===== src/rtl/traffic_pkg.sv =====
// traffic_pkg: shared definitions for the intersection controller and the
// pedestrian crossing. It holds the 16 phase codes, the signal-head
// encodings and the green ring order, plus small helpers that classify
// phases and test left-turn demand.
package traffic_pkg;

  typedef enum logic [4:0] {
    N_S     = 5'b00000, E_W     = 5'b00001, N_S_Y   = 5'b00010, E_W_Y   = 5'b00011,
    N_NL    = 5'b00100, N_NL_Y  = 5'b00101, S_SL    = 5'b00110, S_SL_Y  = 5'b00111,
    W_WL    = 5'b01000, W_WL_Y  = 5'b01001, E_EL    = 5'b01010, E_EL_Y  = 5'b01011,
    SL_NL   = 5'b01100, SL_NL_Y = 5'b01101, EL_WL   = 5'b01110, EL_WL_Y = 5'b01111
  } phase_e;

  typedef enum logic [1:0] {
    RED = 2'b00,
    GRN = 2'b01,
    YEL = 2'b10
  } light_e;

  // Latched left-turn demand, one bit per approach.
  typedef struct packed {
    logic nl;
    logic sl;
    logic el;
    logic wl;
  } demand_t;

  localparam int unsigned RING_LEN = 8;
  localparam phase_e RING [RING_LEN] = '{N_S, E_W, N_NL, S_SL, W_WL, E_EL, SL_NL, EL_WL};

  function automatic logic is_yellow(phase_e p);
    case (p)
      N_S_Y, E_W_Y, N_NL_Y, S_SL_Y, W_WL_Y, E_EL_Y, SL_NL_Y, EL_WL_Y: return 1'b1;
      default: return 1'b0;
    endcase
  endfunction

  function automatic logic is_green(phase_e p);
    case (p)
      N_S, E_W, N_NL, S_SL, W_WL, E_EL, SL_NL, EL_WL: return 1'b1;
      default: return 1'b0;
    endcase
  endfunction

  // Green phase that a yellow belongs to. Only meaningful for yellow codes.
  function automatic phase_e green_of(phase_e p);
    case (p)
      N_S, N_S_Y: return N_S;
      E_W, E_W_Y: return E_W;
      default:    return phase_e'({p[4:1], 1'b0});
    endcase
  endfunction

  function automatic logic [2:0] ring_index(phase_e g);
    case (g)
      E_W:     return 3'd1;
      N_NL:    return 3'd2;
      S_SL:    return 3'd3;
      W_WL:    return 3'd4;
      E_EL:    return 3'd5;
      SL_NL:   return 3'd6;
      EL_WL:   return 3'd7;
      default: return 3'd0;
    endcase
  endfunction

  // Whether green phase g may be entered given the latched demand.
  function automatic logic qualifies(phase_e g, demand_t d);
    case (g)
      N_S, E_W: return 1'b1;
      N_NL:     return d.nl & ~d.sl;
      S_SL:     return d.sl & ~d.nl;
      W_WL:     return d.wl & ~d.el;
      E_EL:     return d.el & ~d.wl;
      SL_NL:    return d.sl & d.nl;
      EL_WL:    return d.el & d.wl;
      default:  return 1'b0;
    endcase
  endfunction

endpackage


===== src/rtl/phase_timer.sv =====
// phase_timer: loadable down-counter timing one phase dwell.
// Ports:
//   clk   in   clock, rising edge
//   rst   in   asynchronous active-high reset (count = RST_DUR-1)
//   load  in   load dur-1 on this edge instead of decrementing
//   dur   in   dwell of the next phase in cycles
//   done  out  count has reached zero (last cycle of the phase)
module phase_timer #(
  parameter int unsigned      CNT_W   = 16,
  parameter logic [CNT_W-1:0] RST_DUR = '1
) (
  input  logic             clk,
  input  logic             rst,
  input  logic             load,
  input  logic [CNT_W-1:0] dur,
  output logic             done
);

  logic [CNT_W-1:0] count;

  always_ff @(posedge clk or posedge rst) begin
    if (rst) begin
      count <= RST_DUR - 1'b1;
    end else if (load) begin
      count <= dur - 1'b1;
    end else begin
      count <= count - 1'b1;
    end
  end

  assign done = (count == '0);

endmodule


===== src/rtl/intersection_controller.sv =====
// intersection_controller: phase sequencer for the four-way intersection.
// Times green and yellow dwells, latches left-turn demand and skips
// protected-left phases without demand.
// Ports:
//   CLK                     in   system clock, rising edge
//   rst                     in   asynchronous active-high reset
//   car_nl/sl/el/wl         in   left-turn lane detectors (level)
//   state1[4:0]             out  registered phase code
//   phase_start             out  high in the first cycle of each phase
//   lt_n/s/e/w[1:0]         out  through heads (00 red, 01 green, 10 yellow)
//   ll_n/s/e/w[1:0]         out  left-turn arrows, same encoding
module intersection_controller
  import traffic_pkg::*;
#(
  parameter int unsigned      CNT_W      = 16,
  parameter logic [CNT_W-1:0] GREEN_CYC  = 16'd400,
  parameter logic [CNT_W-1:0] YELLOW_CYC = 16'd100
) (
  input  logic       CLK,
  input  logic       rst,
  input  logic       car_nl,
  input  logic       car_sl,
  input  logic       car_el,
  input  logic       car_wl,
  output logic [4:0] state1,
  output logic       phase_start,
  output logic [1:0] lt_n,
  output logic [1:0] lt_s,
  output logic [1:0] lt_e,
  output logic [1:0] lt_w,
  output logic [1:0] ll_n,
  output logic [1:0] ll_s,
  output logic [1:0] ll_e,
  output logic [1:0] ll_w
);

  phase_e           state;
  phase_e           state_next;
  phase_e           next_green;
  demand_t          dem;
  demand_t          car;
  demand_t          clr;
  logic             done;
  logic [CNT_W-1:0] dur;
  light_e           col;

  assign car = '{nl: car_nl, sl: car_sl, el: car_el, wl: car_wl};

  assign dur = is_green(state_next) ? GREEN_CYC : YELLOW_CYC;

  phase_timer #(
    .CNT_W   (CNT_W),
    .RST_DUR (GREEN_CYC)
  ) u_timer (
    .clk  (CLK),
    .rst  (rst),
    .load (done),
    .dur  (dur),
    .done (done)
  );

  // State, phase_start and demand latches. A detector sample overrides a
  // clear landing on the same edge.
  always_ff @(posedge CLK or posedge rst) begin
    if (rst) begin
      state       <= N_S;
      phase_start <= 1'b1;
      dem         <= '0;
    end else begin
      state       <= state_next;
      phase_start <= done;
      dem         <= demand_t'((dem & ~clr) | car);
    end
  end

  // Walk the ring after the current green; n_s/e_w always qualify, so the
  // search always lands somewhere (wrapping to n_s after e_w at worst).
  always_comb begin
    logic [2:0] cur;
    logic [2:0] idx;
    logic       found;
    next_green = N_S;
    found      = 1'b0;
    cur        = ring_index(green_of(state));
    for (int unsigned k = 1; k < RING_LEN; k++) begin
      idx = cur + k[2:0];
      if (!found && qualifies(RING[idx], dem)) begin
        next_green = RING[idx];
        found      = 1'b1;
      end
    end
  end

  always_comb begin
    state_next = state;
    if (done) begin
      case (state)
        N_S:   state_next = N_S_Y;
        E_W:   state_next = E_W_Y;
        N_NL:  state_next = N_NL_Y;
        S_SL:  state_next = S_SL_Y;
        W_WL:  state_next = W_WL_Y;
        E_EL:  state_next = E_EL_Y;
        SL_NL: state_next = SL_NL_Y;
        EL_WL: state_next = EL_WL_Y;
        N_S_Y, E_W_Y, N_NL_Y, S_SL_Y, W_WL_Y, E_EL_Y, SL_NL_Y, EL_WL_Y:
               state_next = next_green;
        default: state_next = N_S_Y;
      endcase
    end
  end

  // Demand clears on the last green cycle of a phase showing that arrow.
  always_comb begin
    clr = '0;
    if (done) begin
      case (state)
        N_NL:  clr.nl = 1'b1;
        S_SL:  clr.sl = 1'b1;
        W_WL:  clr.wl = 1'b1;
        E_EL:  clr.el = 1'b1;
        SL_NL: begin clr.sl = 1'b1; clr.nl = 1'b1; end
        EL_WL: begin clr.el = 1'b1; clr.wl = 1'b1; end
        default: ;
      endcase
    end
  end

  always_comb begin
    col  = is_yellow(state) ? YEL : GRN;
    lt_n = RED;
    lt_s = RED;
    lt_e = RED;
    lt_w = RED;
    ll_n = RED;
    ll_s = RED;
    ll_e = RED;
    ll_w = RED;
    case (state)
      N_S,   N_S_Y:   begin lt_n = col; lt_s = col; end
      E_W,   E_W_Y:   begin lt_e = col; lt_w = col; end
      N_NL,  N_NL_Y:  begin lt_n = col; ll_n = col; end
      S_SL,  S_SL_Y:  begin lt_s = col; ll_s = col; end
      W_WL,  W_WL_Y:  begin lt_w = col; ll_w = col; end
      E_EL,  E_EL_Y:  begin lt_e = col; ll_e = col; end
      SL_NL, SL_NL_Y: begin ll_s = col; ll_n = col; end
      EL_WL, EL_WL_Y: begin ll_e = col; ll_w = col; end
      default: ;
    endcase
  end

  assign state1 = state;

endmodule


===== config.mk =====
export PLATFORM = asap7
export DESIGN_NAME = intersection_controller
export DESIGN_NICKNAME = d
export VERILOG_FILES = /design/src/rtl/traffic_pkg.sv /design/src/rtl/phase_timer.sv /design/src/rtl/intersection_controller.sv
export SDC_FILE = /design/constraint.sdc
export NUM_CORES = 1
export LEC_CHECK = 0
export ABC_AREA = 1
export ABC_CLOCK_PERIOD_IN_PS = 743
export BUFFER_PORTS_ARGS = -buffer_cell BUFx2_ASAP7_75t_R
export CAP_MARGIN = 20
export CELL_PAD_IN_SITES_DETAIL_PLACEMENT = 0
export CELL_PAD_IN_SITES_GLOBAL_PLACEMENT = 1
export CORE_MARGIN = 1
export CORE_UTILIZATION = 30
export CORNER = BC
export CTS_BUF_LIST = BUFx8_ASAP7_75t_R
export CTS_CLUSTER_SIZE = 25
export DETAILED_ROUTE_END_ITERATION = 7
export HOLD_SLACK_MARGIN = 15.0
export PLACE_DENSITY = 0.61
export SYNTH_ARGS = -nofsm -noshare
export SYNTH_HDL_FRONTEND = slang
export SYNTH_SLANG_ARGS = --single-unit

===== constraint.sdc =====
# times in ps, capacitances in fF
create_clock -name CLK -period 743 [get_ports CLK]
set_clock_uncertainty 15 [all_clocks]
set_input_delay 74.3 -clock CLK [delete_from_list [all_inputs] [get_ports CLK]]
set_output_delay 74.3 -clock CLK [all_outputs]
set_load 2 [all_outputs]

==> flow_metrics.env, run 1 <==
export IMPL_critPathSlowestCell="DFFASRHQNx1"
export IMPL_cp_required_ps=750
export IMPL_synth_xor_area_share_pct=2.14
export IMPL_pwr_share_comb_pct=3.7
export IMPL_synthCells=297
export IMPL_netlist_area_leader_share_pct=26.2
export IMPL_wl_per_cell_um=1.86
export IMPL_yosysWarningCount=1
export IMPL_grt_pass1_vias=2473
export IMPL_crit_path_max_incr_delay_ps=72
export IMPL_crit_arrival_ps=426
export IMPL_dr_first_iter_drc_count=29
export IMPL_rr_worst_depth=14
export IMPL_path_clk_slew_ps=14
export IMPL_period_share_pct=56.5
export IMPL_rows=41
export IMPL_leakage_uw=0.0254
export IMPL_netlist_area_sq_um=37.6
export IMPL_fin_crit_ps=420
export IMPL_wl_um=790
export IMPL_grt_overflow_total=0
export IMPL_final_cells=425
export IMPL_pwr_share_clk_pct=52.5
export IMPL_avgSynthCellArea_sq_um=0.126
export IMPL_synth_area_leaders="DFFASRHQNx1 26%, NOR2x1 9.5%, NAND2x1 7.7%"
export IMPL_post_cts_resized=0
export IMPL_dr_wl_m3_um=407
export IMPL_slew_viol_final=0
export IMPL_detail_route_antenna_nets=0
export IMPL_track_usage_pct=5.66
export IMPL_fp_dieH_um=13.2
export IMPL_pwr_share_seq_pct=43.7
export IMPL_p_sw_share_pct=24.5
export IMPL_maxCapViolCount=0
export IMPL_p_int_uw=59.1
export IMPL_clkLatencyLatePin_ps=36
export IMPL_reg2reg_to="u_timer.count[6]$_DFF_PP0_"
export IMPL_synthAdderAreaFrac_pct=0
export IMPL_fmax_ghz=2.38
export IMPL_holdWs_ps=23.0
export IMPL_final_setup_viol_count=0
export IMPL_post_cts_setup_buffer_count=0
export IMPL_status="completed"
export IMPL_io_pins=28
export IMPL_seq_area_frac_synth_pct=26.2
export IMPL_filler_cell_count=631
export IMPL_critPathKind="register to register"
export IMPL_coreArea_sq_um=123
export IMPL_critical_path_cell_chain="INVx1 -> NAND3x1 -> AOI21x1 -> OAI21x1 -> NAND2x2 -> NAND3x2 -> NOR2x2 -> NAND3x1 -> OAI21x1 -> OAI21x1 -> AOI21x1 -> OAI21x1 -> NAND2x2 -> OAI21x1"
export IMPL_synth_common_cells="41 x NOR2x1, 36 x INVx1, 33 x NAND2x1, 26 x DFFASRHQNx1, 22 x AOI21x1"
export IMPL_drc_errors=0
export IMPL_holdCritPathClass="register to register"
export IMPL_clockRootBuffer="BUFx8"
export IMPL_grt_max_degree=27
export IMPL_n_antenna_cell=0
export IMPL_tns_ps=0
export IMPL_dp_cells=421
export IMPL_ys_async_sr_fraction_pct=100
export IMPL_avgViaCountPerCell=6.23
export IMPL_clkSinkCount=26
export IMPL_rsz0062_at_grt="no"
export IMPL_p_switching_uw=19.2
export IMPL_relSlewSlack_pct=42.5
export IMPL_synth_compound_area_share_pct=22.2
export IMPL_cts_max_level=1
export IMPL_worstPathMaxFanout=13
export IMPL_cts_hold_buf=0
export IMPL_synth_top_area_cell="DFFASRHQNx1"
export IMPL_dp_hpwl_um=637
export IMPL_yosys_area_share_simple_pct=41.6
export IMPL_path_buf_inv=1
export IMPL_portBuffers=27
export IMPL_powerDensity_mw_per_mm2=1830
export IMPL_die_area_sq_um=174
export IMPL_post_synth_top_count_cell="NOR2x1"
export IMPL_drive_gt1_share_pct=22.2
export IMPL_synth_comb_area_leader="simple AND/OR/NAND/NOR gates"
export IMPL_first_pass_iters=2
export IMPL_cp_end_kind="register"
export IMPL_ys_flop_type="DFFASRHQNx1"
export IMPL_tightest_slew_ps=184
export IMPL_place_gp_congestion=0.517
export IMPL_wl_m4_um=41
export IMPL_hold_viol=0
export IMPL_hp_start="u_timer.count[0]$_DFF_PP1_"
export IMPL_cts_made_buffers=3
export IMPL_ys_ff_latch=26
export IMPL_layout_nets=350
export IMPL_syn2layout_area_growth_pct=13.7
export IMPL_cts_max_path_buffers=2
export IMPL_critPathLaunchType="register"
export IMPL_die_x_um=13.2
export IMPL_start_util_pct=30.5
export IMPL_vias=2649
export IMPL_crit_family="simple AND/OR/NAND/NOR gates"
export IMPL_rrSetupSlack_ps=323
export IMPL_final_area_sq_um=42.7
export IMPL_wl_m2_um=323
export IMPL_ir_worst_vdd_mv=0.872
export IMPL_rr_startpoint="state1[1]$_DFF_PP0_"
export IMPL_cts_tree="done"
export IMPL_critical_path_top_cell_by_count="OAI21x1"
export IMPL_grt_pass1_wl_um=1270
export IMPL_synthDistinctLibCells=36
export IMPL_placed_cell_area_sq_um=42.0
export IMPL_hold_depth=0
export IMPL_hold_path_endpoint="u_timer.count[0]$_DFF_PP1_"
-- routing by layer --
layer / share of wire (%) / global-route usage, %
M3: 52 / 12.0
M4: 5.2 / 0.927
M2: 41 / 13.0
M5: 2.2 / 1.52
M7: 0 / 0
M6: 0 / 0
-- through the flow --
| stage | setup WS [ps] | power, uW | utilization (%) |
|---|---|---|---|
| detailed placement | 326 | 38.0 | 34.1 |
| global route | 307 | 81.5 | 34.7 |
| global placement | 332 | 38.0 | 34.1 |
| CTS | 324 | 79.8 | 34.7 |
| finish | 323 | 78.3 | 34.7 |
| floorplan | 411 | 37.2 | - |
-- worst max-delay path by stage --
stage / startpoint / endpoint / slack (ps) / depth (start not counted)
global route: state1[1]$_DFF_PP0_ / u_timer.count[6]$_DFF_PP0_ / 307 / 14
detailed placement: state1[1]$_DFF_PP0_ / u_timer.count[6]$_DFF_PP0_ / 326 / 14
global placement: state1[4]$_DFF_PP0_ / u_timer.count[5]$_DFF_PP0_ / 332 / 15
CTS: state1[1]$_DFF_PP0_ / u_timer.count[6]$_DFF_PP0_ / 324 / 14
floorplan: state1[2]$_DFF_PP0_ / u_timer.count[5]$_DFF_PP0_ / 411 / 16
finish: state1[1]$_DFF_PP0_ / u_timer.count[6]$_DFF_PP0_ / 323 / 14
-- power by group through the flow --
| stage | registers (uW) | clock network, uW | logic [uW] |
|---|---|---|---|
| floorplan | 35.1 | 0 | 2.08 |
| global placement | 35.1 | 0 | 2.90 |
| detailed placement | 35.1 | 0 | 2.93 |
| CTS | 34.2 | 42.6 | 2.93 |
| global route | 34.2 | 44.1 | 3.21 |
| finish | 34.2 | 41.1 | 2.91 |
-- registers in the layout (all words and copies together), names as in the netlist --
name,cells
u_timer.count,16
state1,5
dem,4
phase_start,1
-- placed cells by master (no fill, tap or decap), types with 6 or more instances in the layout --
| master | count |
|---|---|
| AO21x1 | 17 |
| AND2x2 | 11 |
| AND3x1 | 9 |
| NOR3x1 | 16 |
| NOR2x1 | 41 |
| BUFx2 | 27 |
| OAI21x1 | 15 |
| NAND3x1 | 15 |
| TIEHIx1 | 26 |
| NAND2x1 | 33 |
| INVx1 | 36 |
| OA21x2 | 10 |
| DFFASRHQNx1 | 26 |
| AOI21x1 | 22 |
| NAND2x2 | 6 |
-- final cells by class --
cell class | instances | area [sq um] | area share [%]
Multi-Input combinational cell | 220 | 24.8 | 58.0
Tap cell | 82 | 2.39 | 5.60
Tie cell | 26 | 1.14 | 2.66
Clock buffer | 4 | 0.700 | 1.64
Inverter | 40 | 1.87 | 4.37
Timing Repair Buffer | 27 | 1.97 | 4.61
Sequential cell | 26 | 9.86 | 23.1
-- cells by family after synthesis --
group                  after synthesis
AO/OA/AOI/OAI                       74
XOR/XNOR                             5
buffers and inverters               50
flip-flops                          26
other                                1
AND/OR/NAND/NOR                    141
(Power assumes the default switching activity.)
==> run 2: changes to the inputs <==
- ABC_AREA: 1 -> 0
- ABC_CLOCK_PERIOD_IN_PS: 743 -> 410
- clock period: 743 -> 410 ps (I/O delays scaled with it)
==> flow_metrics.env, run 2 <==
export IMPL_layout_commonest_cell="BUFx2"
export IMPL_hold_viol=0
export IMPL_post_place_ws_ps=49.8
export IMPL_synth_area_leaders="DFFASRHQNx1 28%, AND2x2 6.9%, AND3x1 5.7%"
export IMPL_wl_um=884
export IMPL_dp_hpwl_um=659
export IMPL_rows=39
export IMPL_final_setup_viol_count=0
export IMPL_io_pins=28
export IMPL_clkSinkCount=26
export IMPL_die_area_sq_um=165
export IMPL_synth_common_cells="28 x AND2x2, 26 x DFFASRHQNx1, 23 x AND3x1, 16 x INVx1"
export IMPL_dr_first_iter_drc_count=87
export IMPL_grt_overflow_total=0
export IMPL_rrSetupSlack_ps=44
export IMPL_coreArea_sq_um=114
export IMPL_path_clk_slew_ps=16
export IMPL_crit_arrival_ps=374
export IMPL_netlist_area_leader_share_pct=27.8
export IMPL_fin_crit_ps=366
export IMPL_portBuffers=27
export IMPL_detail_route_antenna_nets=0
export IMPL_cts_max_path_buffers=2
export IMPL_critical_path_cell_chain="INVx1 -> AND2x2 -> AO32x1 -> OR3x1 -> AND5x1 -> OR4x1 -> OA21x2 -> OA31x2 -> AOI211x1 -> AO21x1"
export IMPL_layout_common_cells="35 x BUFx2, 28 x AND2x2, 26 x DFFASRHQNx1, 26 x TIEHIx1, 23 x AND3x1"
export IMPL_critPathLaunchType="register"
export IMPL_die_x_um=12.9
export IMPL_tns_ps=0
export IMPL_n_antenna_cell=0
export IMPL_final_cells=398
export IMPL_cts_hold_buf=8
export IMPL_ys_flop_type="DFFASRHQNx1"
export IMPL_critPathKind="register to register"
export IMPL_place_gp_congestion=0.591
export IMPL_avgSynthCellArea_sq_um=0.133
export IMPL_slew_viol_final=0
export IMPL_post_cts_setup_buffer_count=0
export IMPL_tightest_slew_ps=191
export IMPL_cp_required_ps=418
export IMPL_relSlewSlack_pct=40.2
export IMPL_wl_per_cell_um=2.22
export IMPL_seq_area_frac_synth_pct=27.8
export IMPL_cp_end_kind="register"
export IMPL_powerDensity_mw_per_mm2=3380
export IMPL_synthDistinctLibCells=43
export IMPL_period_share_pct=89.3
export IMPL_critPathSlowestCell="DFFASRHQNx1"
export IMPL_netlist_area_sq_um=35.4
export IMPL_first_pass_iters=4
export IMPL_start_util_pct=31.1
export IMPL_cts_tree="done"
export IMPL_post_cts_resized=0
export IMPL_fmax_ghz=2.73
export IMPL_post_synth_top_count_cell="AND2x2"
export IMPL_avgViaCountPerCell=7.14
export IMPL_leakage_uw=0.0265
export IMPL_dp_cells=386
export IMPL_layout_nets=327
export IMPL_grt_max_degree=27
export IMPL_cts_max_level=1
export IMPL_final_util_pct=36.1
export IMPL_synth_top_area_cell="DFFASRHQNx1"
export IMPL_fin_ws_ps=44.1
export IMPL_vias=2842
export IMPL_maxCapViolCount=0
export IMPL_yosysWarningCount=1
export IMPL_clockRootBuffer="BUFx8"
export IMPL_total_power_uw=139
export IMPL_rsz0062_at_grt="no"
export IMPL_synthCells=267
export IMPL_worstPathMaxFanout=13
export IMPL_drc_errors=0
export IMPL_fp_dieH_um=12.9
export IMPL_cts_made_buffers=3
export IMPL_status="completed"
export IMPL_holdCritPathClass="input port to register"
export IMPL_grt_pass1_vias=2520
export IMPL_drive_gt1_share_pct=42.2
export IMPL_ir_worst_vdd_mv=1.79
export IMPL_track_usage_pct=6.42
export IMPL_ys_ff_latch=26
export IMPL_clkLatencyLatePin_ps=37
export IMPL_syn2layout_area_growth_pct=15.9
export IMPL_ys_async_sr_fraction_pct=100
export IMPL_largest_register="u_timer.count"
export IMPL_largest_reg_flops=16
export IMPL_grt_pass1_wl_um=1360
export IMPL_crit_path_max_incr_delay_ps=65
-- run 2: cell count changes in the layout (fill, tap and decap cells not counted), sizes merged, moves of 13 or more --
cell and change:
BUF +15, NOR3 -13, NOR2 -30, AND2 +18, NAND3 -16, AND3 +14
NAND2 -25, AOI21 -15, INV -20
-- run 2: routing by layer --
layer | GRT usage [%] | wire length [um] | part of all wire (%)
M7 | 0 | 0 | 0
M6 | 0 | 0 | 0
M5 | 0.998 | 11 | 1.2
M4 | 1.43 | 81 | 9.2
M3 | 13.5 | 444 | 50
M2 | 15.1 | 347 | 39
-- run 2: final timing paths --
kind / from / endpoint / depth (start not counted)
worst max register to register: state1[2]$_DFF_PP0_ / u_timer.count[6]$_DFF_PP0_ / 10
worst min register to register: u_timer.count[15]$_DFF_PP0_ / u_timer.count[15]$_DFF_PP0_ / 1
max in group asynchronous: rst / u_timer.count[8]$_DFF_PP1_ / 2
worst max-delay path: state1[2]$_DFF_PP0_ / u_timer.count[6]$_DFF_PP0_ / 10
min in group asynchronous: rst / dem[1]$_DFF_PP0_ / 2
worst min-delay path: car_el / dem[1]$_DFF_PP0_ / 4
-- run 2: cell type report --
cell class / instances / area [sq um]
Clock buffer: 3 / 0.525
Clock inverter: 1 / 0.0729
Tap cell: 78 / 2.27
Fill cell: 574 / 72.7
Inverter: 19 / 0.889
Timing Repair Buffer: 43 / 3.31
Sequential cell: 26 / 9.86
Tie cell: 26 / 1.14
Multi-Input combinational cell: 202 / 22.9
-- run 2: where the power goes --
group	switching (uW)	total, uW	internal [uW]
sequential	0.0000000000000699	61.9	61.9
combinational	4.82	6.95	2.10
clock	34.9	69.7	34.7
total	39.7	139	98.7
-- run 2: through the flow --
stage / hold WS (ps) / area (sq um)
final: 23.0 / 41.0
after global routing: 23.3 / 41.0
after CTS: 22.8 / 41.0
after detailed placement: 27.9 / 39.8
after global placement: 27.6 / 39.8
after floorplan: 25.9 / 36.5
-- run 2: cells by family after synthesis --
group | count (synthesis) | synth area share, %
compound gates | 67 | 23.5
xor+xnor | 15 | 6.80
flops | 26 | 27.8
other cells | 1 | 0.124
buf+inv | 38 | 7.21
simple gates | 120 | 34.5
-- run 2: critical path: cells and delay by family, from the launching register on --
family                 cells  cell delay, ps
AO/OA/AOI/OAI              5             117
buffers and inverters      1              42
flip-flops                 1              65
AND/OR/NAND/NOR            4             110
